### config.mk
export PLATFORM = asap7
export DESIGN_NAME = bcd_count_ctrl_flat
export DESIGN_NICKNAME = d
export VERILOG_FILES = /design/src/rtl/bcd_count_ctrl_pkg.sv /design/src/rtl/bcd_count_ctrl_if.sv /design/src/rtl/bcd_count_ctrl_step.sv /design/src/rtl/bcd_count_ctrl.sv /design/src/flat_wrapper.sv
export SDC_FILE = /design/constraint.sdc
export NUM_CORES = 1
export LEC_CHECK = 0
export ABC_AREA = 1
export BUFFER_PORTS_ARGS = -buffer_cell BUFx3_ASAP7_75t_R
export CORE_MARGIN = 3
export CORE_UTILIZATION = 45
export CORNER = TC
export CTS_CLUSTER_DIAMETER = 25
export DETAILED_ROUTE_END_ITERATION = 16
export PLACE_DENSITY = 0.67
export SLEW_MARGIN = 20
export SYNTH_ARGS = -nofsm -noshare
export SYNTH_HDL_FRONTEND = slang
export SYNTH_HIERARCHICAL = 1
export SYNTH_MINIMUM_KEEP_SIZE = 0
export SYNTH_SLANG_ARGS = --single-unit
### constraint.sdc
# times in ps, capacitances in fF
create_clock -name clk -period 410 [get_ports clk]
set_input_delay 20.5 -clock clk [delete_from_list [all_inputs] [get_ports clk]]
set_output_delay 20.5 -clock clk [all_outputs]
set_load 1 [all_outputs]
### src/rtl/bcd_count_ctrl_pkg.sv
// Shared types and helpers for the 3-digit BCD count controller.
//   bcd3_t           : packed BCD {hundreds, tens, ones}
//   bcd_ctrl_state_t : controller FSM states
//   BCD3_MAX         : largest representable count (999)
//   bcd_valid()      : 1 when every digit of a bcd3_t is in 0..9
package bcd_count_ctrl_pkg;

  typedef logic [11:0] bcd3_t;

  typedef enum logic [1:0] {
    IDLE  = 2'd0,
    RUN   = 2'd1,
    PAUSE = 2'd2,
    DONE  = 2'd3
  } bcd_ctrl_state_t;

  localparam bcd3_t BCD3_MAX = 12'h999;

  function automatic logic bcd_valid(input bcd3_t v);
    return (v[3:0] <= 4'd9) && (v[7:4] <= 4'd9) && (v[11:8] <= 4'd9);
  endfunction

endpackage

### src/rtl/bcd_count_ctrl_if.sv
// Command/status bundle between a host and the BCD count controller.
//   start/stop/clear/load : level-sampled commands from the host
//   load_val, limit       : packed BCD operands from the host
//   count                 : packed BCD count register
//   running/done/wrap/err : status back to the host
// Modports: master = host side, slave = controller side.
interface bcd_count_ctrl_if;
  import bcd_count_ctrl_pkg::*;

  logic  start;
  logic  stop;
  logic  clear;
  logic  load;
  bcd3_t load_val;
  bcd3_t limit;
  bcd3_t count;
  logic  running;
  logic  done;
  logic  wrap;
  logic  err;

  modport master (
    output start, stop, clear, load, load_val, limit,
    input  count, running, done, wrap, err
  );

  modport slave (
    input  start, stop, clear, load, load_val, limit,
    output count, running, done, wrap, err
  );

endinterface

### src/rtl/bcd_count_ctrl_step.sv
// Combinational 3-digit BCD increment.
//   i_val     : packed BCD input
//   o_val     : i_val + 1 in BCD, carry rippling ones -> tens -> hundreds
//   o_carry   : 1 when the increment rolls 999 over to 000
// A digit holding an illegal code (>9) is forced to 0 when it is stepped and
// does not propagate a carry, so a corrupted register recovers by counting.
module bcd_step
  import bcd_count_ctrl_pkg::*;
(
  input  bcd3_t i_val,
  output bcd3_t o_val,
  output logic  o_carry
);

  // Returns {carry, next_digit}.
  function automatic logic [4:0] digit_inc(input logic [3:0] d);
    if (d == 4'd9)      return {1'b1, 4'd0};
    else if (d > 4'd9)  return {1'b0, 4'd0};
    else                return {1'b0, d + 4'd1};
  endfunction

  logic [4:0] w_ones;
  logic [4:0] w_tens;
  logic [4:0] w_hund;

  assign w_ones  = digit_inc(i_val[3:0]);
  assign w_tens  = w_ones[4] ? digit_inc(i_val[7:4])  : {1'b0, i_val[7:4]};
  assign w_hund  = w_tens[4] ? digit_inc(i_val[11:8]) : {1'b0, i_val[11:8]};

  assign o_val   = {w_hund[3:0], w_tens[3:0], w_ones[3:0]};
  assign o_carry = w_hund[4];

endmodule

### src/rtl/bcd_count_ctrl.sv
// Sequencer for a 3-digit BCD count register.
//   clk   : rising-edge clock
//   rst_n : asynchronous active-low reset
//   bus   : command/status bundle (slave side), see bcd_count_ctrl_if
// Parameters:
//   TICK_DIV    : clk cycles per count tick while running (>=1)
//   AUTO_RELOAD : 1 = wrap to 000 at the limit and keep running,
//                 0 = hold the count and park in DONE
// Commands are prioritised clear > load > stop > start and only one acts in a
// cycle. A command that acts suppresses a coincident tick.
module bcd_count_ctrl
  import bcd_count_ctrl_pkg::*;
#(
  parameter int TICK_DIV    = 1000,
  parameter bit AUTO_RELOAD = 1'b0
)(
  input  logic             clk,
  input  logic             rst_n,
  bcd_count_ctrl_if.slave  bus
);

  localparam int             PW         = (TICK_DIV > 1) ? $clog2(TICK_DIV) : 1;
  localparam logic [PW-1:0]  PRESC_LAST = PW'(TICK_DIV - 1);

  bcd_ctrl_state_t r_state, w_state_nxt;
  logic [PW-1:0]   r_presc, w_presc_nxt;
  bcd3_t           r_count, w_count_nxt;
  logic            r_running;
  logic            r_done, w_done_nxt;
  logic            r_wrap, w_wrap_nxt;
  logic            r_err,  w_err_nxt;

  bcd3_t           w_limit_eff;
  logic            w_at_limit;
  logic            w_tick;
  bcd3_t           w_count_inc;
  logic            w_count_carry;

  bcd_step u_step (
    .i_val   (r_count),
    .o_val   (w_count_inc),
    .o_carry (w_count_carry)
  );

  // An unusable limit falls back to 999 so the count still terminates.
  assign w_limit_eff = bcd_valid(bus.limit) ? bus.limit : BCD3_MAX;
  assign w_at_limit  = (r_count == w_limit_eff);
  assign w_tick      = (r_state == RUN) && (r_presc == PRESC_LAST);

  always_comb begin
    w_state_nxt = r_state;
    w_presc_nxt = r_presc;
    w_count_nxt = r_count;
    w_done_nxt  = 1'b0;
    w_wrap_nxt  = 1'b0;
    w_err_nxt   = 1'b0;

    if (bus.clear) begin
      w_state_nxt = IDLE;
      w_count_nxt = '0;
      w_presc_nxt = '0;
    end else if (bus.load) begin
      if (bcd_valid(bus.load_val)) begin
        w_count_nxt = bus.load_val;
        w_presc_nxt = '0;
        if (r_state == DONE) w_state_nxt = IDLE;
      end else begin
        w_err_nxt = 1'b1;
      end
    end else if (bus.stop && (r_state == RUN)) begin
      // Prescaler is left untouched so a resume finishes the partial tick.
      w_state_nxt = PAUSE;
    end else if (bus.start && (r_state != RUN)) begin
      w_state_nxt = RUN;
      unique case (r_state)
        IDLE:    w_presc_nxt = '0;
        DONE: begin
          w_presc_nxt = '0;
          w_count_nxt = '0;
        end
        default: ;
      endcase
    end else if (r_state == RUN) begin
      if (w_tick) begin
        w_presc_nxt = '0;
        if (w_at_limit) begin
          if (AUTO_RELOAD) begin
            w_count_nxt = '0;
            w_wrap_nxt  = 1'b1;
          end else begin
            w_done_nxt  = 1'b1;
            w_state_nxt = DONE;
          end
        end else begin
          // A limit below the current count lets the count run through
          // 999 and roll over naturally.
          w_count_nxt = w_count_inc;
          w_wrap_nxt  = w_count_carry;
        end
      end else begin
        w_presc_nxt = r_presc + PW'(1);
      end
    end
  end

  always_ff @(posedge clk or negedge rst_n) begin
    if (!rst_n) begin
      r_state   <= IDLE;
      r_presc   <= '0;
      r_count   <= '0;
      r_running <= 1'b0;
      r_done    <= 1'b0;
      r_wrap    <= 1'b0;
      r_err     <= 1'b0;
    end else begin
      r_state   <= w_state_nxt;
      r_presc   <= w_presc_nxt;
      r_count   <= w_count_nxt;
      r_running <= (w_state_nxt == RUN);
      r_done    <= w_done_nxt;
      r_wrap    <= w_wrap_nxt;
      r_err     <= w_err_nxt;
    end
  end

  assign bus.count   = r_count;
  assign bus.running = r_running;
  assign bus.done    = r_done;
  assign bus.wrap    = r_wrap;
  assign bus.err     = r_err;

endmodule

### src/flat_wrapper.sv
// flat-port wrapper written by rule: the top's interface ports become plain ports
module bcd_count_ctrl_flat import bcd_count_ctrl_pkg::*;
#(
  parameter int TICK_DIV    = 1000,
  parameter bit AUTO_RELOAD = 1'b0
)
  (clk, rst_n, bus_start, bus_stop, bus_clear, bus_load, bus_load_val, bus_limit, bus_count, bus_running, bus_done, bus_wrap, bus_err);
  bcd_count_ctrl_if bus_i ();
  input  logic clk;
  input  logic rst_n;
  input wire logic [$bits(bus_i.start)-1:0] bus_start;
  input wire logic [$bits(bus_i.stop)-1:0] bus_stop;
  input wire logic [$bits(bus_i.clear)-1:0] bus_clear;
  input wire logic [$bits(bus_i.load)-1:0] bus_load;
  input wire logic [$bits(bus_i.load_val)-1:0] bus_load_val;
  input wire logic [$bits(bus_i.limit)-1:0] bus_limit;
  output wire logic [$bits(bus_i.count)-1:0] bus_count;
  output wire logic [$bits(bus_i.running)-1:0] bus_running;
  output wire logic [$bits(bus_i.done)-1:0] bus_done;
  output wire logic [$bits(bus_i.wrap)-1:0] bus_wrap;
  output wire logic [$bits(bus_i.err)-1:0] bus_err;
  assign bus_i.start = bus_start;
  assign bus_i.stop = bus_stop;
  assign bus_i.clear = bus_clear;
  assign bus_i.load = bus_load;
  assign bus_i.load_val = bus_load_val;
  assign bus_i.limit = bus_limit;
  assign bus_count = bus_i.count;
  assign bus_running = bus_i.running;
  assign bus_done = bus_i.done;
  assign bus_wrap = bus_i.wrap;
  assign bus_err = bus_i.err;
  bcd_count_ctrl #(.TICK_DIV(TICK_DIV), .AUTO_RELOAD(AUTO_RELOAD)) u_core (.clk(clk), .rst_n(rst_n), .bus(bus_i));
endmodule
==> results of run 1 <==
==> flip-flops by register name, indices dropped and copies added (netlist names) <==
signal              count
u_core/bus.running      1
u_core/r_presc         10
u_core/bus.wrap         1
u_core/bus.count       12
u_core/bus.err          1
u_core/r_state          2
u_core/bus.done         1
==> path summary, 6_finish.rpt <==
path | to | slack [ps] | depth (start not counted)
setup / recovery | u_core/r_presc[7] | 52 | 11
min in group clk | u_core/bus.count[0] | 6 | 4
setup reg to reg | u_core/r_presc[7] | 52 | 11
hold / removal | u_core/r_presc[7] | 5 | 3
hold reg to reg | u_core/r_presc[1] | 62 | 1
max in group asynchronous | u_core/bus.count[6] | 368 | 3
==> area by class of cell <==
| cell class | count | area [um^2] |
|---|---|---|
| multi-input combinational | 252 | 28.3 |
| tap | 70 | 2.04 |
| inverter | 66 | 2.95 |
| fill | 523 | 42.2 |
| tie | 28 | 1.22 |
| clock inverter | 1 | 0.0729 |
| timing repair buffer | 55 | 4.74 |
| clock buffer | 3 | 0.219 |
| sequential | 28 | 10.6 |
==> stage by stage <==
step | util | hold slack, ps | instances
CTS | 0.543 | 4.40 | 503
global placement | 0.536 | 34.1 | 494
finish | 0.543 | 5.26 | 503
detailed placement | 0.536 | 33.8 | 494
floorplan | - | -0.663 | 384
global route | 0.543 | 5.27 | 503
==> where the power goes <==
group / switching, mW / internal [mW]
registers: 0.00763 / 0.0678
logic: 0.108 / 0.0684
clock network: 0.0251 / 0.00871
total: 0.140 / 0.145
==> layer usage <==
metal | track usage | up-vias | wire [um]
M7 | 0 | - | 0
M6 | 0 | 0 | 0
M5 | 0.0197 | 0 | 63
M4 | 0.0136 | 29 | 71
M3 | 0.0837 | 155 | 417
M2 | 0.105 | 1718 | 381
M1 | - | 1270 | -
==> worst max-delay path, cell delays in order, from the launching register on <==
cell and delay [ps]:
DFFASRHQNx1 75, INVx1 27, NOR2x1 24, AO21x1 30
OA21x2 20, NOR2x1 12, NOR2x1 31, INVx1 29
NOR2x1 30, INVx1 31, OAI21x1 18, AOI21x1 15
==> kinds of logic (layout without fill, tap and decap cells) <==
kind of cell / count (synthesis) / count (layout) / synth area share
xor gates and xnor gates: 9 / 9 / 0.0334
AOI/OAI and AO/OA: 89 / 89 / 0.235
DFF: 28 / 28 / 0.246
other: 1 / 28 / 0.00101
buffers and inverters: 76 / 125 / 0.0992
and+or+nand+nor: 154 / 154 / 0.386
==> cells in the mapped netlist <==
library cell / n
AO32x1: 12
BUFx6f: 3
NAND3x2: 1
BUFx3: 1
AOI22x1: 1
OAI22x1: 1
OR2x2: 1
INVx1: 63
NOR2x2: 23
XOR2x2: 8
NOR3x1: 8
AO22x1: 1
INVx3: 1
AND5x1: 1
NOR3x2: 1
NOR2x1: 52
OA21x2: 13
AO21x2: 1
DFFASRHQNx1: 28
NAND3x1: 6
OA211x2: 1
NAND2x1: 30
AOI211x1: 2
XNOR2x2: 1
BUFx2: 4
AND3x1: 9
AOI21x1: 28
INVx2: 2
AND4x1: 3
OAI21x1: 22
AND2x2: 11
OR3x1: 2
TIEHIx1: 1
NAND2x2: 4
AND2x4: 2
BUFx12f: 2
AO21x1: 7
==> timing repair <==
| item | 4_1_cts | 5_1_grt |
|---|---|---|
| hold endpoints to repair | 33 | 0 |
| setup buffers | 0 | 0 |
| hold buffers | 5 | 0 |
==> impl_results.md, run 1 <==
- Status: complete, no violations
- Placed inst area: 49.5 um^2
- Die Ht: 15.8 um
- Worst min path class: input pin to asynchronous set/reset pin
- DR iter-0 viols: 32
- Yosys top cell area share: 0.246
- WS Path Type: flip-flop to flip-flop
- Period utilization: 0.873
- Clk_skew: 7.22 ps
- Commonest non-fill, non-tap cell in the layout: INVx1
- Gr ovfl total: 0
- Crit path DAT: 398 ps
- Final Max Slew Viols: 0
- Synthesized instance count: 357
- Worst setup margin: 52.2 ps
- Num Clock Sinks: 28
- Clk buf depth: 2
- Unrepaired setup endpoints after global routing: false
- Drt total wl: 933 um
- Total Die Area: 250 um^2
- Pwr dens: 5690 mW/mm^2
- Crit path time final: 358 ps
- CP endpoint kind: flip-flop
- DR vias: 3,172
- Fmax: 2.79 GHz
- Worst Tran Pin Value: 135 ps
- Vias in the first global route: 3,009
- Largest net degree at the start of global routing: 29
- CORE AREA: 92.4 um^2
- Hold Violations, Final: 0
- Leakage power: 33.1 nW
- Final antenna-violating net count: 0
- First drt pass iteration count: 4
- Worst slack, placed: 36.0 ps
- Crit path launch: u_core/r_state[1]
- Initial Util: 0.468
- Area contributors post-synth: DFFASRHQNx1, NOR2x1, NOR2x2
- TritonCTS clock tree: done
- Post-CTS Resized: 0
- Leading area contributor after synthesis: DFFASRHQNx1
- Maximum Capacitance Violations: 0
- Share of cells above drive strength 1: 0.298
- Critical R2R Launch: u_core/r_state[1]
- CTS buffer count: 3
- Worst Setup Start Kind: flip-flop
- IO Count: 46
- Tot Pwr: 0.285 mW
- Routability cong.: 0.541
- Number of synthesized register bits: 28
- Cell Area, Synth: 43.2 um^2
- H-tree lvl count: 1
- Max VDD drop: 0.00148 V
- Distinct cell type count after synthesis: 37
- Area added between synthesis and finish: 16.0%
- Design Area, Final: 50.1 um^2
- IO buf count: 45
- Core Rows: 35
- Clk slew on worst S/H paths: 51 ps
- Clock latency on the worst-skew pair: 54 ps
- Die Wd: 15.8 um
- First-pass GRT wire length: 1.49 mm
- HPWL Detailed: 777 um
- Syn avg cell area: 0.121 um^2
- Clock root cell: BUFx2
- Detailed-route DRC error count: 0
- N_diodes: 0
- Nets@finish: 464
- Ys Warns: 34
- Post-route setup TNS: 0 ps
- Worst slew margin: 0.580
- Required time worst endpoint: 450 ps
- Seq/Total Area, Yosys: 0.246
- Endpoints failing setup: 0
- Total track usage: 0.0455
- WL/cell: 1.85 um
- Via density per instance: 6.31
- CP Max Fanout: 8
- Most frequent cells in the layout: INVx1, NOR2x1, BUFx3
Power figures use the tool's default switching activity.
==> run 2: changes to the inputs <==
- RECOVER_POWER: default -> 50
- TNS_END_PERCENT: default -> 1
==> run 2 against run 1 <==
Global-route usage stayed put. Die area stayed put. Combinational power hardly changed. Non-clock buffer count stayed put. Sequential share of layout area hardly changed. Fmax is 0.39% lower.
==> impl_results.md, run 2 (same netlist as run 1, synthesis figures left out) <==
- First drt pass iteration count: 4
- Worst Tran Pin Value: 134 ps
- Vias in the first global route: 3,009
- WL/cell: 1.86 um
- Seq pwr share: 0.265
- Leakage power: 32.8 nW
- N_diodes: 0
- CP Max Fanout: 8
- Max VDD drop: 0.00148 V
- Endpoints failing setup: 0
- DR iter-0 viols: 35
- Final antenna-violating net count: 0
- Share of cells above drive strength 1: 0.298
- First-pass GRT wire length: 1.49 mm
- Worst slew margin: 0.580
- Post-route setup TNS: 0 ps
- Initial Util: 0.468
- Period utilization: 0.876
- Crit path launch: u_core/r_state[1]
- Fmax: 2.78 GHz
- CORE AREA: 92.4 um^2
- Final Max Slew Viols: 0
- Crit path DAT: 400 ps
- Clock latency on the worst-skew pair: 55 ps
- Worst Setup Start Kind: flip-flop
- Largest net degree at the start of global routing: 29
- Maximum Capacitance Violations: 0
- CP endpoint kind: flip-flop
- Power share of the clock group: 0.120
- Clock root cell: BUFx2
- DR vias: 3,160
- Commonest non-fill, non-tap cell in the layout: INVx1
- Gr ovfl total: 0
- HPWL Detailed: 777 um
- Clk_skew: 7.45 ps
- Largest register FFs: 12
- Die Ht: 15.8 um
- Area added between synthesis and finish: 15.7%
- Layout Cells excl Fill: 503
- Total track usage: 0.0455
- H-tree lvl count: 1
- Placed cells: 494
- Most frequent cells in the layout: INVx1, NOR2x1, BUFx3
- Internal: 0.144 mW
- Num Clock Sinks: 28
- Total Die Area: 250 um^2
- Post-CTS Resized: 0
- Clk buf depth: 2
- Post CTS Setup Buffer Count: 0
- Worst Min Path Start: bus_load_val[0]
- Pwr dens: 5700 mW/mm^2
- Nets@finish: 464
- Hold_buf cts: 5
- Die Wd: 15.8 um
- Via density per instance: 6.28
- Required time worst endpoint: 451 ps
- Detailed-route DRC error count: 0
- TritonCTS clock tree: done
- Gate power share: 0.616
- Worst min path class: input pin to flip-flop
- Unrepaired setup endpoints after global routing: false
- Hold Violations, Final: 0
- Critical R2R Launch: u_core/r_state[1]
- IO buf count: 45
- Drt total wl: 935 um
- Switching share of power: 0.494
- Routability cong.: 0.541
- WS Path Type: flip-flop to flip-flop
- CTS buffer count: 3
- Status: complete, no violations
- Clk slew on worst S/H paths: 52 ps
- Core Rows: 35
- Psw: 0.141 mW
- IO Count: 46
- Crit path time final: 359 ps
run 2: final cells by class:
class,count,area [um^2]
Fill cell,521,42.4
Multi-Input combinational cell,252,28.3
Sequential cell,28,10.6
Timing Repair Buffer,55,4.62
Inverter,66,2.95
Tap cell,70,2.04
Tie cell,28,1.22
Clock buffer,3,0.219
Clock inverter,1,0.0729
run 2: per-stage QoR:
stage | hold WS (ps) | util | cell area [um^2] | worst slack (ps) | power [mW]
floorplan | -0.663 | - | 44.4 | 75.9 | 0.222
global placement | 34.1 | 0.536 | 49.5 | 39.0 | 0.252
detailed placement | 33.8 | 0.536 | 49.5 | 36.0 | 0.254
CTS | 4.40 | 0.543 | 50.1 | 52.9 | 0.287
global route | 5.27 | 0.541 | 50.0 | 39.4 | 0.298
finish | 5.16 | 0.541 | 50.0 | 50.8 | 0.285
run 2: power groups by stage:
stage,sequential (mW),combinational (mW),clock [mW]
global placement,0.0776,0.175,0
CTS,0.0754,0.177,0.0343
finish,0.0754,0.176,0.0341
global route,0.0761,0.186,0.0362
floorplan,0.0766,0.145,0
detailed placement,0.0777,0.176,0
run 2: path summary, 6_finish.rpt:
| path | to | slack (ps) | depth (start not counted) |
|---|---|---|---|
| setup / recovery | u_core/r_presc[7] | 51 | 11 |
| hold / removal | u_core/bus.count[0] | 5 | 4 |
| setup reg to reg | u_core/r_presc[7] | 51 | 11 |
| hold reg to reg | u_core/r_presc[1] | 62 | 1 |
| max in group asynchronous | u_core/bus.count[6] | 367 | 3 |
| min in group asynchronous | u_core/r_presc[7] | 6 | 3 |
run 2: metal layers:
layer  vias up  global-route usage  wire length, um
M1        1270                   -                -
M2        1706               0.105              380
M3         155              0.0837              417
M4          29              0.0136               73
M5           0              0.0197               63
M6           0                   0                0
M7           -                   0                0
run 2: worst max-delay path: stages, from the launching register on:
cell,delay (ps)
DFFASRHQNx1,76
INVx1,27
NOR2x1,24
AO21x1,30
OA21x2,20
NOR2x1,12
NOR2x1,31
INVx1,29
NOR2x1,30
INVx1,31
OAI21x1,18
AOI21x1,15
